[src/rtl/bit_serializer.sv]
// Parallel-to-serial converter with a 2-entry input FIFO.
// Words stream out back-to-back on dout while the buffer holds data.
module bit_serializer #(
    parameter int WIDTH     = 8,
    parameter bit MSB_FIRST = 1'b1
) (
    input  logic             clk,
    input  logic             rst,
    input  logic [WIDTH-1:0] data_in,
    input  logic             valid_in,
    output logic             ready_out,
    output logic             dout,
    output logic             dout_valid,
    output logic             busy,
    output logic [15:0]      word_cnt
);

    localparam int CW = $clog2(WIDTH);
    localparam logic [CW-1:0] LAST = CW'(WIDTH - 1);

    typedef enum logic {
        IDLE,
        SHIFT
    } state_t;

    state_t           state;
    logic [WIDTH-1:0] mem [2];
    logic             head;
    logic             tail;
    logic [1:0]       occ;
    logic [WIDTH-1:0] sreg;
    logic [CW-1:0]    bit_cnt;

    logic             push;
    logic             pop;
    logic             last;
    logic [WIDTH-1:0] head_word;
    logic [WIDTH-1:0] shifted;

    assign ready_out = !rst && (occ != 2'd2);
    assign push      = valid_in && ready_out;
    assign last      = (state == SHIFT) && (bit_cnt == LAST);
    assign pop       = (occ != 2'd0) && ((state == IDLE) || last);
    assign head_word = mem[head];
    assign busy      = (state == SHIFT) || (occ != 2'd0);

    // Outgoing bit always sits at one end of sreg; it is zero when idle.
    assign dout    = MSB_FIRST ? sreg[WIDTH-1] : sreg[0];
    assign shifted = MSB_FIRST ? {sreg[WIDTH-2:0], 1'b0}
                               : {1'b0, sreg[WIDTH-1:1]};

    always_ff @(posedge clk) begin
        if (push && !rst) begin
            mem[tail] <= data_in;
        end
    end

    always_ff @(posedge clk) begin
        if (rst) begin
            head <= 1'b0;
            tail <= 1'b0;
            occ  <= 2'd0;
        end else begin
            if (push) begin
                tail <= ~tail;
            end
            if (pop) begin
                head <= ~head;
            end
            case ({push, pop})
                2'b10:   occ <= occ + 2'd1;
                2'b01:   occ <= occ - 2'd1;
                default: occ <= occ;
            endcase
        end
    end

    always_ff @(posedge clk) begin
        if (rst) begin
            state      <= IDLE;
            sreg       <= '0;
            bit_cnt    <= '0;
            word_cnt   <= 16'd0;
            dout_valid <= 1'b0;
        end else begin
            unique case (state)
                IDLE: begin
                    if (pop) begin
                        sreg       <= head_word;
                        bit_cnt    <= '0;
                        state      <= SHIFT;
                        dout_valid <= 1'b1;
                    end
                end
                SHIFT: begin
                    if (last) begin
                        word_cnt <= word_cnt + 16'd1;
                        bit_cnt  <= '0;
                        // Chain straight into the next word to avoid a gap.
                        if (pop) begin
                            sreg <= head_word;
                        end else begin
                            sreg       <= '0;
                            state      <= IDLE;
                            dout_valid <= 1'b0;
                        end
                    end else begin
                        sreg    <= shifted;
                        bit_cnt <= bit_cnt + 1'b1;
                    end
                end
                default: begin
                    state      <= IDLE;
                    dout_valid <= 1'b0;
                end
            endcase
        end
    end

endmodule
[config.mk]
export PLATFORM = ihp-sg13g2
export DESIGN_NAME = bit_serializer
export DESIGN_NICKNAME = d
export VERILOG_FILES = /design/src/rtl/bit_serializer.sv
export SDC_FILE = /design/constraint.sdc
export NUM_CORES = 1
export LEC_CHECK = 0
export BUFFER_PORTS_ARGS = -buffer_cell sg13g2_buf_4
export CAP_MARGIN = 20
export CORE_ASPECT_RATIO = 0.7
export CORE_MARGIN = 18
export CORE_UTILIZATION = 45
export CTS_BUF_LIST = sg13g2_buf_4
export CTS_CLUSTER_DIAMETER = 100
export DETAILED_ROUTE_END_ITERATION = 6
export PLACE_DENSITY = 0.7
export SYNTH_ARGS = -nofsm -noshare
export SYNTH_HDL_FRONTEND = slang
export SYNTH_SLANG_ARGS = --single-unit
[constraint.sdc]
create_clock -name clk -period 2.05 [get_ports clk]
set_input_delay 0.41 -clock clk [delete_from_list [all_inputs] [get_ports clk]]
set_output_delay 0.41 -clock clk [all_outputs]
set_load 0.01 [all_outputs]
* Word level (Yosys, flattened, before mapping)
Memory sizes are Yosys's and may differ from the RTL's. A register that Yosys moved wholly into a read port is not among the register bits.
Cells that the tools add are included.
** Operators by class
- Add/subtract/negate cells :: 4
- Equal/unequal tests :: 7
- Muxes and demuxes :: 19
- Bitwise operators :: 3
- Reductions and logical operators :: 12
** Operator list (number)
- two-way mux 8 bit :: 3
- adder 16 x 1 -> 16 bit (second input constant) :: 1
- one-hot mux 8 bit (2 select lines) :: 1
- two-way mux 1 bit :: 9
- two-way mux 3 bit :: 2
- inequality test 2 bit (second input constant) :: 3
- one-hot mux 3 bit (2 select lines) :: 1
- logical AND 1 bit :: 5
- one-hot mux 1 bit (2 select lines) :: 2
- one-hot mux 2 bit (2 select lines) :: 1
- nonzero test 2 bit :: 2
- adder 3 x 1 -> 3 bit (second input constant) :: 1
- equality test 3 bit (second input constant) :: 1
- NOT 1 bit :: 3
- AND reduction 3 bit :: 1
- adder 2 x 1 -> 2 bit (second input constant) :: 1
- equality test 2 x 1 -> 1 bit (second input constant) :: 1
- equality test 2 bit (second input constant) :: 1
- logical OR 1 bit :: 2
- inequality test 2 x 1 -> 1 bit (second input constant) :: 1
- AND reduction 2 bit :: 1
- subtractor 2 x 1 -> 2 bit (second input constant) :: 1
- zero test 1 bit :: 1
** Storage, ports and cells
- Flip-flop bits (word level) :: 33
- Bits in writable memories :: 16
- Input port bits :: 11
- Output and inout bits :: 20
- Logic and storage cells :: 54
- Memories kept :: 1
** Memories
- mem :: depth 2, bits a word 8, read ports 1, clocked after Yosys merged registers in 1, wr ports 1, line 27 : logic [WIDTH-1:0] mem [2];

* Longest topological paths before layout
Gate-level depths: netlist of the first run.
- Depth after elaboration :: 7
- Mapped depth :: 6
- Mapped depth without buffers :: 4

* Worst setup path before layout of the first run
No wires, ideal clock.
- Path kind :: input -> register
- Start point :: in rst
- End point :: mem mem[1][0]
- Library setup time :: 122 ps
- Arrival :: 1105 ps
- Data required time :: 1928 ps
- Setup slack :: 823 ps
- Stages :: 6
- Path buffers :: 2
- Cell sequence :: buf_1 inv_1 and2_1 nand3_1 buf_1 mux2_1
** Between the ends
- Longest elaborated chain between the ends :: 6
** Ends and longest elaborated chain
- from (decl) :: line 8 : input logic rst,
- zero test 1 bit :: line 40 : assign ready_out = !rst && (occ != 2'd2);
- logical AND 1 bit :: line 40
- net ready_out :: line 11 : output logic ready_out,
- logical AND 1 bit :: line 41 : assign push = valid_in && ready_out;
- logical AND 1 bit :: line 53 : if (push && !rst) begin
- two-way mux 1 bit :: line 53
- two-way mux 1 bit (implied by the code) :: line 54 : mem[tail] <= data_in;
- to (decl) :: line 27
The timed path passes the listed nets, and every way through them passes these cells.

* Worst setup path after layout of the first run
- Start point :: reg occ[1]
- End point :: out busy
** Between the ends
- Longest elaborated chain between the ends :: 2
** Ends and longest elaborated chain
- from (decl) :: line 30 : logic [1:0] occ;
- from (signal assigned) :: line 71 : 2'b10: occ <= occ + 2'd1;
- from (signal assigned) :: line 72 : 2'b01: occ <= occ - 2'd1;
- nonzero test 2 bit :: line 45 : assign busy = (state == SHIFT) || (occ != 2'd0);
- logical OR 1 bit :: line 45
- to (decl) :: line 14 : output logic busy,
No other way between the ends.

==> results.txt, run 1 <==
Site Rows: 21
Die footprint: 18000 sq um
Crit path time final: 1.48 ns
Synth cell types: 29
Drt pass-1 iters: 4
Final Cell Area: 5230 sq um
Share of post-route cells with drive strength above 1: 0.133
Post-route non-filler standard cell count: 316
Tap Cells: 0
Most frequent cells in the layout: dfrbpq_1, tiehi, buf_4
Hold_sp: mem[0][7]
FF-to-FF Start: bit_cnt[0]
Synth-to-Final Area Change: 21.9%
Reg2reg path depth: 5
Worst endpoint required time: 1.64 ns
CP Buf/Inv Count: 2
Lkg Pwr: 269 nW
Slowest stage cell, crit path: nor3_1
Final Util: 0.567
DR WL/cell: 20.3 um
Post-placement cell area: 5070 sq um
FF-to-FF setup slack: 0.67 ns
CTS tree: done
Final net count: 323
Fin. Hold Viols: 0
Worst Path Max Fanout: 7
Clk pin slew, worst setup/hold paths: 0.05 ns
RSZ-0062 raised after global routing: no
Max-cap violation count: 0
# IOs: 31
WP data arrival: 1.07 ns
Worst Hold Path Cells: 1
Multi-input gate area: 1700 sq um
VDD IR max: 2.35 mV
HPWL Detailed: 4990 um
Sink Count: 50
Crit path largest cell delay: 0.31 ns
Area occupied by registers: 2450 sq um
Vias per inst: 5.34
Crit-path cells: nor3_1 -> inv_1 -> buf_4
First-pass GRT wire length: 10700 um
Startpoint types: flip-flop
DR vias: 1689
Outcome: completed
Post-CTS Resized: 0
Inst Count DP: 301
Worst-skew pair later-pin latency: 0.24 ns
Actual slew at the worst max-slew pin: 0.325 ns
Fin. max-slew vios: 0
Hold WC Path Type: reg2reg
Starting Density: 0.465
Number of hold buffers added after CTS: 0
Fillers: 518
Max-fanout violation count: 0
Critical path depth in cells: 3
Antenna-violating nets left: 0
Vias in the first global route: 1778
DRC: 0
Core Box Area: 9220 sq um
Bufs on Longest Clock Path: 2
Mapped Area: 4290 sq um
Total gr overflow: 0
Avg Cell Area, Syn: 19.2 sq um
CP Launch Point: occ[1]
H-tree depth: 3
Endpoint class of the critical path: output port
CP Class: reg2out
GRT Util Overall: 0.0537
N_diodes: 0
Number of synthesis warnings: 1
Root Buffer: buf_4
Post-synthesis register bit count: 50
Max frequency: 677 MHz
Post-Syn Instances: 223
Cts bufs inserted: 9
Die height: 118 um
Register area share after synthesis: 0.571
Top_reg_cell synth: dfrbpq_1
Initial antenna violation count: 0
Initial DRC Count: 74
GP Congestion: 0.463
Setup violations, final: 0
Hold EP: mem[0][7]
Rel. slew slack: 0.870
Family with the most delay on the worst path: simple AND/OR/NAND/NOR gates
Die span in x: 153 um
Clock skew: 0.00591 ns
Setup TNS: 0 ns
Pwr per Cell Area: 397 nW/um^2
Largest net degree at the start of global routing: 9
Routed WL: 6420 um
End of the worst register-to-register path: word_cnt[13]
Final Cycle Share: 0.721
# port buffers: 30
Postcts setup bufs: 0
Hold Slack: 0.320 ns
per-layer routing:
layer   wire, um  track usage
Metal5         0            0
Metal3      3060       0.0930
Metal2      3270        0.126
Metal4        85            0
sequential cells by signal, summed over array words and instances, names as in the netlist, named ones only:
signal,count
mem,16
word_cnt,16
sreg,8
bit_cnt,3
occ,2
dout_valid,1
head,1
state,1
tail,1
kinds of logic (layout without fill, tap and decap cells):
logic type / Yosys count / after routing / synth area share
xor gates and xnor gates: 9 / 9 / 0.0305
other: 1 / 50 / 0.00169
DFF: 50 / 50 / 0.571
buffers and inverters: 20 / 64 / 0.0317
AOI/OAI and AO/OA: 46 / 46 / 0.104
and+or+nand+nor: 71 / 71 / 0.151
muxes: 26 / 26 / 0.110
cell type report:
type	count	share of cell area
sequential	50	0.468
multi-input combinational	152	0.324
timing repair buffer	40	0.0972
tie	50	0.0694
clock buffer	9	0.0250
inverter	9	0.00937
clock inverter	6	0.00625
cell usage after synthesis (2+ instances only):
master	instances	area, sq um
inv_1	9	49.0
nand2_1	16	116
or3_1	6	76.2
nand3_1	11	99.8
a22oi_1	7	75.9
dfrbpq_1	50	2450
xnor2_1	4	58.1
buf_1	10	72.6
o21ai_1	13	118
nor2b_1	2	18.1
xor2_1	5	72.6
a21oi_1	23	209
nand4_1	6	65.3
nand2b_1	2	18.1
nor2_1	17	123
mux2_1	26	472
and2_1	4	36.3
worst max path at each step:
| stage | end | slack (ns) |
|---|---|---|
| detailed placement | word_cnt[11] | 0.69 |
| CTS | busy | 0.54 |
| global placement | word_cnt[13] | 0.73 |
| finish | busy | 0.57 |
| global route | busy | 0.43 |
| floorplan | mem[1][0] | 0.82 |
report_power, final:
part	switching (mW)	internal [mW]
logic	0.0823	0.107
registers	0.0419	1.46
clock network	0.211	0.170
worst reg2reg max path, delay by kind of cell, from the launching register on:
family | cells | stage delay, ns
compound gates | 1 | 0.08
simple gates | 3 | 0.78
flops | 1 | 0.24
buf+inv | 1 | 0.16
per-stage QoR:
step                      total power [mW]  setup slack [ns]
after floorplan                       1.65             0.823
after global placement                1.71             0.727
after detailed placement              1.71             0.693
after CTS                             2.09             0.540
after global routing                  2.16             0.431
final                                 2.07             0.572
No activity file was read; power rests on OpenSTA's default activity.
==> run 2: changes to the inputs <==
--- a/config.mk
+++ b/config.mk
@@ -5,6 +5,7 @@
 export SDC_FILE = /design/constraint.sdc
 export NUM_CORES = 1
 export LEC_CHECK = 0
+export ABC_AREA = 1
 export BUFFER_PORTS_ARGS = -buffer_cell sg13g2_buf_4
 export CAP_MARGIN = 20
 export CORE_ASPECT_RATIO = 0.7
@@ -13,7 +14,7 @@
 export CTS_BUF_LIST = sg13g2_buf_4
 export CTS_CLUSTER_DIAMETER = 100
 export DETAILED_ROUTE_END_ITERATION = 6
-export PLACE_DENSITY = 0.7
+export PLACE_DENSITY = 0.73
 export SYNTH_ARGS = -nofsm -noshare
 export SYNTH_HDL_FRONTEND = slang
 export SYNTH_SLANG_ARGS = --single-unit
==> constraint.sdc (replaced) <==
create_clock -name clk -period 1.2 [get_ports clk]
set_input_delay 0.24 -clock clk [delete_from_list [all_inputs] [get_ports clk]]
set_output_delay 0.24 -clock clk [all_outputs]
set_load 0.01 [all_outputs]
==> results.txt, run 2 <==
Outcome: finished with violations (was completed)
Violated checks: negative setup slack
Initial DRC Count: 81 (was 74)
Synth area leaders: dfrbpq_1, nor2_1, nand2_1 (was dfrbpq_1, mux2_1, a21oi_1)
Largest regs: mem x16, word_cnt x16, sreg x8 (unchanged)
FF-to-FF setup slack: -0.14 ns (was 0.67 ns)
Number of hold buffers added after CTS: 0 (unchanged)
Final Util: 0.637 (was 0.567)
Worst Path Max Fanout: 5 (was 7)
Worst endpoint required time: 1.32 ns (was 1.64 ns)
CP Launch Point: bit_cnt[1] (was occ[1])
FF-to-FF Start: bit_cnt[1] (was bit_cnt[0])
Most frequent cells in the layout: tiehi, dfrbpq_1, buf_4, buf_1, nor2_1 (was dfrbpq_1, tiehi, buf_4)
Clock power share: 0.163 (was 0.184)
H-tree depth: 3 (unchanged)
Worst-skew pair later-pin latency: 0.24 ns (about the same)
Pwr per Cell Area: 737 nW/um^2 (was 397 nW/um^2)
DR WL/cell: 17.5 um (was 20.3 um)
Drt pass-1 iters: 4 (unchanged)
WP data arrival: 1.47 ns (was 1.07 ns)
Core Box Area: 8600 sq um (was 9220 sq um)
RSZ-0062 raised after global routing: yes (was no)
Family with the most delay on the worst path: simple AND/OR/NAND/NOR gates (unchanged)
N_diodes: 0 (unchanged)
Clock skew: 0.00531 ns (was 0.00591 ns)
Vias in the first global route: 1967 (was 1778)
Register area share after synthesis: 0.597 (was 0.571)
Mapped Area: 4100 sq um (was 4290 sq um)
Fillers: 453 (was 518)
Synth cell types: 23 (was 29)
Setup ws final: -0.145 ns (was 0.572 ns)
Share of post-route cells with drive strength above 1: 0.206 (was 0.133)
Endpoint class of the critical path: flip-flop (was output port)
Avg Cell Area, Syn: 16.4 sq um (was 19.2 sq um)
HPWL Detailed: 5190 um (was 4990 um)
Root Buffer: buf_4 (unchanged)
Post-placement cell area: 5130 sq um (was 5070 sq um)
Post-synthesis register bit count: 50 (unchanged)
DR vias: 1881 (was 1689)
Hold Slack: 0.178 ns (was 0.320 ns)
Actual slew at the worst max-slew pin: 0.180 ns (was 0.325 ns)
Initial antenna violation count: 0 (unchanged)
Die span in x: 150 um (was 153 um)
Rel. slew slack: 0.928 (was 0.870)
Most frequent CP cell: nor3_2
Synth-to-Final Area Change: 33.6% (was 21.9%)
Crit-path cells: nand2_2 -> nor3_2 -> nand3_1 -> nor3_2 -> nand4_1 -> buf_2 -> nor3_2 -> nand3_1 -> nand2b_2 -> nor2b_2 (was nor3_1 -> inv_1 -> buf_4)
Post-synth top area share: 0.597 (was 0.571)
Startpoint types: flip-flop (unchanged)
Metal4 Track Usage GR: 0 (unchanged)
# IOs: 31 (unchanged)
Setup violations, final: 6 (was 0)
Crit path largest cell delay: 0.20 ns (was 0.31 ns)
Final Cell Area: 5480 sq um (was 5230 sq um)
Vias per inst: 4.90 (was 5.34)
Bufs on Longest Clock Path: 2 (unchanged)
Int Power: 3.20 mW (was 1.74 mW)
Post-route non-filler standard cell count: 384 (was 316)
Site Rows: 20 (was 21)
Psw: 0.843 mW (was 0.335 mW)
Fin. max-slew vios: 0 (unchanged)
VDD IR max: 7.69 mV (was 2.35 mV)
Post-Syn Instances: 250 (was 223)
Final Power: 4.04 mW (was 2.07 mW)
Final net count: 391 (was 323)
Top_reg_cell synth: dfrbpq_1 (unchanged)
Synth cell count leaders: dfrbpq_1, nor2_1, inv_1, nand2_1, a21oi_1 (was dfrbpq_1, mux2_1, a21oi_1)
Most crowded layer after global routing: Metal2 (unchanged)
Commonest non-fill, non-tap cell in the layout: tiehi
Antenna-violating nets left: 0 (unchanged)
Lkg Pwr: 222 nW (was 269 nW)
GRT Util Overall: 0.0559 (was 0.0537)
Cts bufs inserted: 9 (unchanged)
GP Congestion: 0.470 (was 0.463)
Hold_sp: data_in[0] (was mem[0][7])
Crit path time final: 1.34 ns
Max-cap violation count: 0 (unchanged)
Max-fanout violation count: 0 (unchanged)
Die footprint: 17400 sq um (was 18000 sq um)
Largest net degree at the start of global routing: 9 (unchanged)
Number of synthesis warnings: 1 (unchanged)
Total gr overflow: 0 (unchanged)
Largest area contributor in the netlist: dfrbpq_1 (unchanged)
CP Buf/Inv Count: 1 (was 2)
Fin. Hold Viols: 0 (unchanged)
Routed WL: 6730 um (was 6420 um)
Max frequency: 744 MHz
Combinational group share of total power: 0.165 (was 0.091)
Sink Count: 50 (unchanged)
Metal2 usage: 0.123 (was 0.126)
DRC: 0 (unchanged)
Sw frac: 0.208 (was 0.162)
CTS tree: done (unchanged)
Top-count cell post-synth: dfrbpq_1 (unchanged)
Clk pin slew, worst setup/hold paths: 0.05 ns (about the same)
Final Cycle Share: 1.12
First-pass GRT wire length: 11000 um (was 10700 um)
Reg power frac: 0.672 (was 0.725)
# port buffers: 30 (unchanged)
Inst Count DP: 359 (was 301)
Pre-CTS setup slack: -0.160 ns (was 0.693 ns)
Metal3 usage: 0.102 (was 0.0930)
Tap Cells: 0 (unchanged)
Hold WC Path Type: in2reg (was reg2reg)
CP Class: reg2reg (was reg2out)
Slowest stage cell, crit path: dfrbpq_2 (was nor3_1)
Setup TNS: -0.623 ns (was 0 ns)
Die height: 116 um (was 118 um)
Starting Density: 0.477 (was 0.465)
==> run 2: cell count changes after synthesis, moves of 6 or more <==
cell,delta
mux2_1,-25
nor2_1,+24
inv_1,+23
nor3_1,+19
nand2_1,+16
nand3_1,-9
or3_1,-6
==> run 2: logic make-up after synthesis <==
kind of cell,count (synthesis),share of synthesized area
AO/OA/AOI/OAI,47,0.113
XOR/XNOR,2,0.00708
buffers and inverters,39,0.0548
flip-flops,50,0.597
multiplexers,1,0.00442
other,1,0.00177
AND/OR/NAND/NOR,110,0.222
==> run 2: area by class of cell <==
| type | instances | area, sq um | share of cell area |
|---|---|---|---|
| flip-flops and latches | 50 | 2460 | 0.449 |
| inverters | 33 | 192 | 0.0351 |
| clock inverters | 6 | 32.7 | 0.00596 |
| multi-input cells | 160 | 1490 | 0.272 |
| clock buffers | 9 | 131 | 0.0238 |
| repair buffers | 76 | 811 | 0.148 |
| tie cells | 50 | 363 | 0.0662 |
==> run 2: power by group through the flow <==
stage          Sequential (mW)  Combinational (mW)  Clock, mW
2_1_floorplan             2.72               0.385          0
3_3_place_gp              2.74               0.589          0
3_5_place_dp              2.75               0.604          0
4_1_cts                   2.71               0.620      0.690
5_1_grt                   2.74               0.761      0.752
6_report                  2.71               0.666      0.660
==> run 2: worst register-to-register path: cells and delay by family (launching register included) <==
| kind | cells | stage delay, ns |
|---|---|---|
| and+or+nand+nor | 9 | 0.92 |
| DFF | 1 | 0.20 |
| buffers and inverters | 1 | 0.11 |
==> run 2: worst paths after layout <==
| kind | depth (start not counted) | endpoint |
|---|---|---|
| worst max-delay path | 10 | word_cnt[15] |
| worst max register to register | 10 | word_cnt[15] |
| worst min-delay path | 3 | mem[1][0] |
| worst min register to register | 1 | flip-flop |
==> run 2: repair_timing <==
| item | CTS | global route |
|---|---|---|
| resized for setup | 7 | 20 |
| setup buffers | 7 | 6 |
| endpoints found under the setup margin | 8 | 31 |
| pin swaps | 4 | 2 |
==> run 2: routing by layer <==
layer	vias up	routed length [um]
Metal4	0	62
Metal2	788	3470
Metal5	-	0
Metal1	1078	-
Metal3	15	3200
==> run 3: changes to the inputs <==
--- a/config.mk
+++ b/config.mk
@@ -15,6 +15,7 @@
 export CTS_CLUSTER_DIAMETER = 100
 export DETAILED_ROUTE_END_ITERATION = 6
 export PLACE_DENSITY = 0.73
+export REMOVE_ABC_BUFFERS = 1
 export SYNTH_ARGS = -nofsm -noshare
 export SYNTH_HDL_FRONTEND = slang
 export SYNTH_SLANG_ARGS = --single-unit
==> results.txt, run 3 (synthesis results as in run 2) <==
Outcome: finished with violations (unchanged)
Violated checks: negative setup slack (unchanged)
DR vias: 1928 (was 1881)
Drt pass-1 iters: 4 (unchanged)
Combinational group share of total power: 0.174 (was 0.165)
Root Buffer: buf_4 (unchanged)
Core Box Area: 8600 sq um (unchanged)
Sw frac: 0.213 (was 0.208)
Starting Density: 0.477 (unchanged)
Antenna-violating nets left: 0 (unchanged)
Setup violations, final: 7 (was 6)
DR WL/cell: 18.6 um (was 17.5 um)
Worst Hold Path Cells: 2 (was 3)
# IOs: 31 (unchanged)
Pwr per Cell Area: 732 nW/um^2 (was 737 nW/um^2)
Clock skew: 0.00498 ns (was 0.00531 ns)
Int Power: 3.20 mW (about the same)
# port buffers: 30 (unchanged)
CTS tree: done (unchanged)
Lkg Pwr: 219 nW (was 222 nW)
Max frequency: 702 MHz (was 744 MHz)
Cts bufs inserted: 9 (unchanged)
Largest net degree at the start of global routing: 9 (unchanged)
Initial antenna violation count: 0 (unchanged)
Rel. slew slack: 0.919 (was 0.928)
N_diodes: 0 (unchanged)
Share of post-route cells with drive strength above 1: 0.223 (was 0.206)
WP data arrival: 1.54 ns (was 1.47 ns)
FF-to-FF setup slack: -0.23 ns (was -0.14 ns)
Worst Path Max Fanout: 5 (unchanged)
RSZ-0062 raised after global routing: yes (unchanged)
Reg2reg path depth: 10 (unchanged)
CP Buf/Inv Count: 1 (unchanged)
End of the worst register-to-register path: word_cnt[15] (unchanged)
Slowest stage cell, crit path: dfrbpq_2 (unchanged)
Startpoint types: flip-flop (unchanged)
Initial DRC Count: 83 (was 81)
Die span in x: 150 um (unchanged)
Sink Count: 50 (unchanged)
Worst endpoint required time: 1.31 ns (was 1.32 ns)
Hold WC Path Type: in2reg (unchanged)
Vias in the first global route: 2038 (was 1967)
Family with the most delay on the worst path: simple AND/OR/NAND/NOR gates (unchanged)
Fin. Hold Viols: 0 (unchanged)
Bufs on Longest Clock Path: 2 (unchanged)
Post-placement cell area: 5120 sq um (was 5130 sq um)
Die height: 116 um (unchanged)
Inst Count DP: 359 (unchanged)
First-pass GRT wire length: 11700 um (was 11000 um)
Crit-path cells: nand2_2 -> nor3_2 -> nand3_1 -> nor3_2 -> nand4_1 -> buf_2 -> nor3_2 -> nand3_1 -> nand2b_2 -> nor2b_2 (unchanged)
Endpoint class of the critical path: flip-flop (unchanged)
Synth-to-Final Area Change: 35.5% (was 33.6%)
Actual slew at the worst max-slew pin: 0.204 ns (was 0.180 ns)
Max-cap violation count: 0 (unchanged)
Final Power: 4.07 mW (was 4.04 mW)
Reg power frac: 0.664 (was 0.672)
FF-to-FF Start: word_cnt[0] (was bit_cnt[1])
VDD IR max: 11.9 mV (was 7.69 mV)
Hold_sp: rst (was data_in[0])
Routed WL: 7290 um (was 6730 um)
Clk pin slew, worst setup/hold paths: 0.05 ns (about the same)
Critical path depth in cells: 10 (unchanged)
Tap Cells: 0 (unchanged)
Setup ws final: -0.225 ns (was -0.145 ns)
Final Util: 0.646 (was 0.637)
Crit path time final: 1.43 ns (was 1.34 ns)
Worst-skew pair later-pin latency: 0.23 ns (was 0.24 ns)
Crit path largest cell delay: 0.20 ns (about the same)
Final Cell Area: 5560 sq um (was 5480 sq um)
GRT Util Overall: 0.0592 (was 0.0559)
Commonest non-fill, non-tap cell in the layout: tiehi (unchanged)
Final net count: 398 (was 391)
CP Class: reg2reg (unchanged)
GP Congestion: 0.471 (was 0.470)
Clock power share: 0.162 (was 0.163)
Vias per inst: 4.93 (was 4.90)
HPWL Detailed: 5370 um (was 5190 um)
Total gr overflow: 0 (unchanged)
Most frequent CP cell: nor3_2 (unchanged)
Post-route non-filler standard cell count: 391 (was 384)
Max-fanout violation count: 0 (unchanged)
Pre-CTS setup slack: -0.240 ns (was -0.160 ns)
Die footprint: 17400 sq um (unchanged)
DRC: 0 (unchanged)
Hold EP: word_cnt[3] (was mem[1][0])
Fin. max-slew vios: 0 (unchanged)
Final Cycle Share: 1.19 (was 1.12)
Most frequent cells in the layout: tiehi, dfrbpq_1, buf_4, buf_1, nor2_1 (unchanged)
H-tree depth: 3 (unchanged)
Largest regs: mem x16, word_cnt x16, sreg x8 (unchanged)
Psw: 0.868 mW (was 0.843 mW)
Site Rows: 20 (unchanged)
## run 3: cell count changes in the layout (fill, tap and decap cells not counted), moves of 3 or more
cell	change
dfrbpq_2	-3
dfrbpq_1	+3
buf_2	+5
inv_2	+3
## run 3: metrics by stage
step	hold slack (ns)	setup TNS (ns)
finish	0.145	-1.18
global route	0.128	-2.67
CTS	0.148	-1.58
detailed placement	0.282	-1.06
global placement	0.270	-0.755
floorplan	0.263	-0.688
## run 3: what timing repair did
| item | in CTS | in global routing |
|---|---|---|
| pin swaps | 10 | 14 |
| hold buffers | 0 | 0 |
| setup buffers | 17 | 10 |
| gates resized for setup | 15 | 22 |
| endpoints found under the setup margin | 10 | 28 |
## run 3: final cells by class
class | count | area [sq um]
Fill cell | 440 | 3040
Multi-Input combinational cell | 160 | 1510
Inverter | 33 | 192
Timing Repair Buffer | 83 | 878
Clock buffer | 9 | 131
Tie cell | 50 | 363
Clock inverter | 6 | 32.7
Sequential cell | 50 | 2450
## run 3: how the worst max path moves through the flow
stage                            from            to  slack, ns
after detailed placement  word_cnt[0]  word_cnt[15]      -0.24
after global routing      word_cnt[0]  word_cnt[15]      -0.43
final                     word_cnt[0]  word_cnt[15]      -0.23
after floorplan                 state  word_cnt[15]      -0.21
after CTS                 word_cnt[0]  word_cnt[15]      -0.25
after global placement    word_cnt[1]  word_cnt[15]      -0.19
## run 3: metal layers
| layer | wire [um] | global-route usage | part of all wire | up-vias |
|---|---|---|---|---|
| Metal1 | - | - | - | 1090 |
| Metal2 | 4020 | 0.142 | 0.55 | 813 |
| Metal3 | 3140 | 0.0982 | 0.43 | 25 |
| Metal4 | 122 | 0 | 0.017 | 0 |
| Metal5 | 0 | 0 | 0 | - |
## run 3: power groups by stage
stage          Sequential (mW)  Combinational (mW)  Clock, mW
2_1_floorplan             2.73               0.360          0
3_3_place_gp              2.73               0.611          0
3_5_place_dp              2.73               0.632          0
4_1_cts                   2.70               0.642      0.680
5_1_grt                   2.72               0.803      0.746
6_report                  2.70               0.707      0.660
## run 3: worst reg2reg max path, delay by kind of cell, from the launching register on
| family | cells | stage delay (ns) |
|---|---|---|
| and+or+nand+nor | 9 | 1.01 |
| DFF | 1 | 0.20 |
| buffers and inverters | 1 | 0.11 |
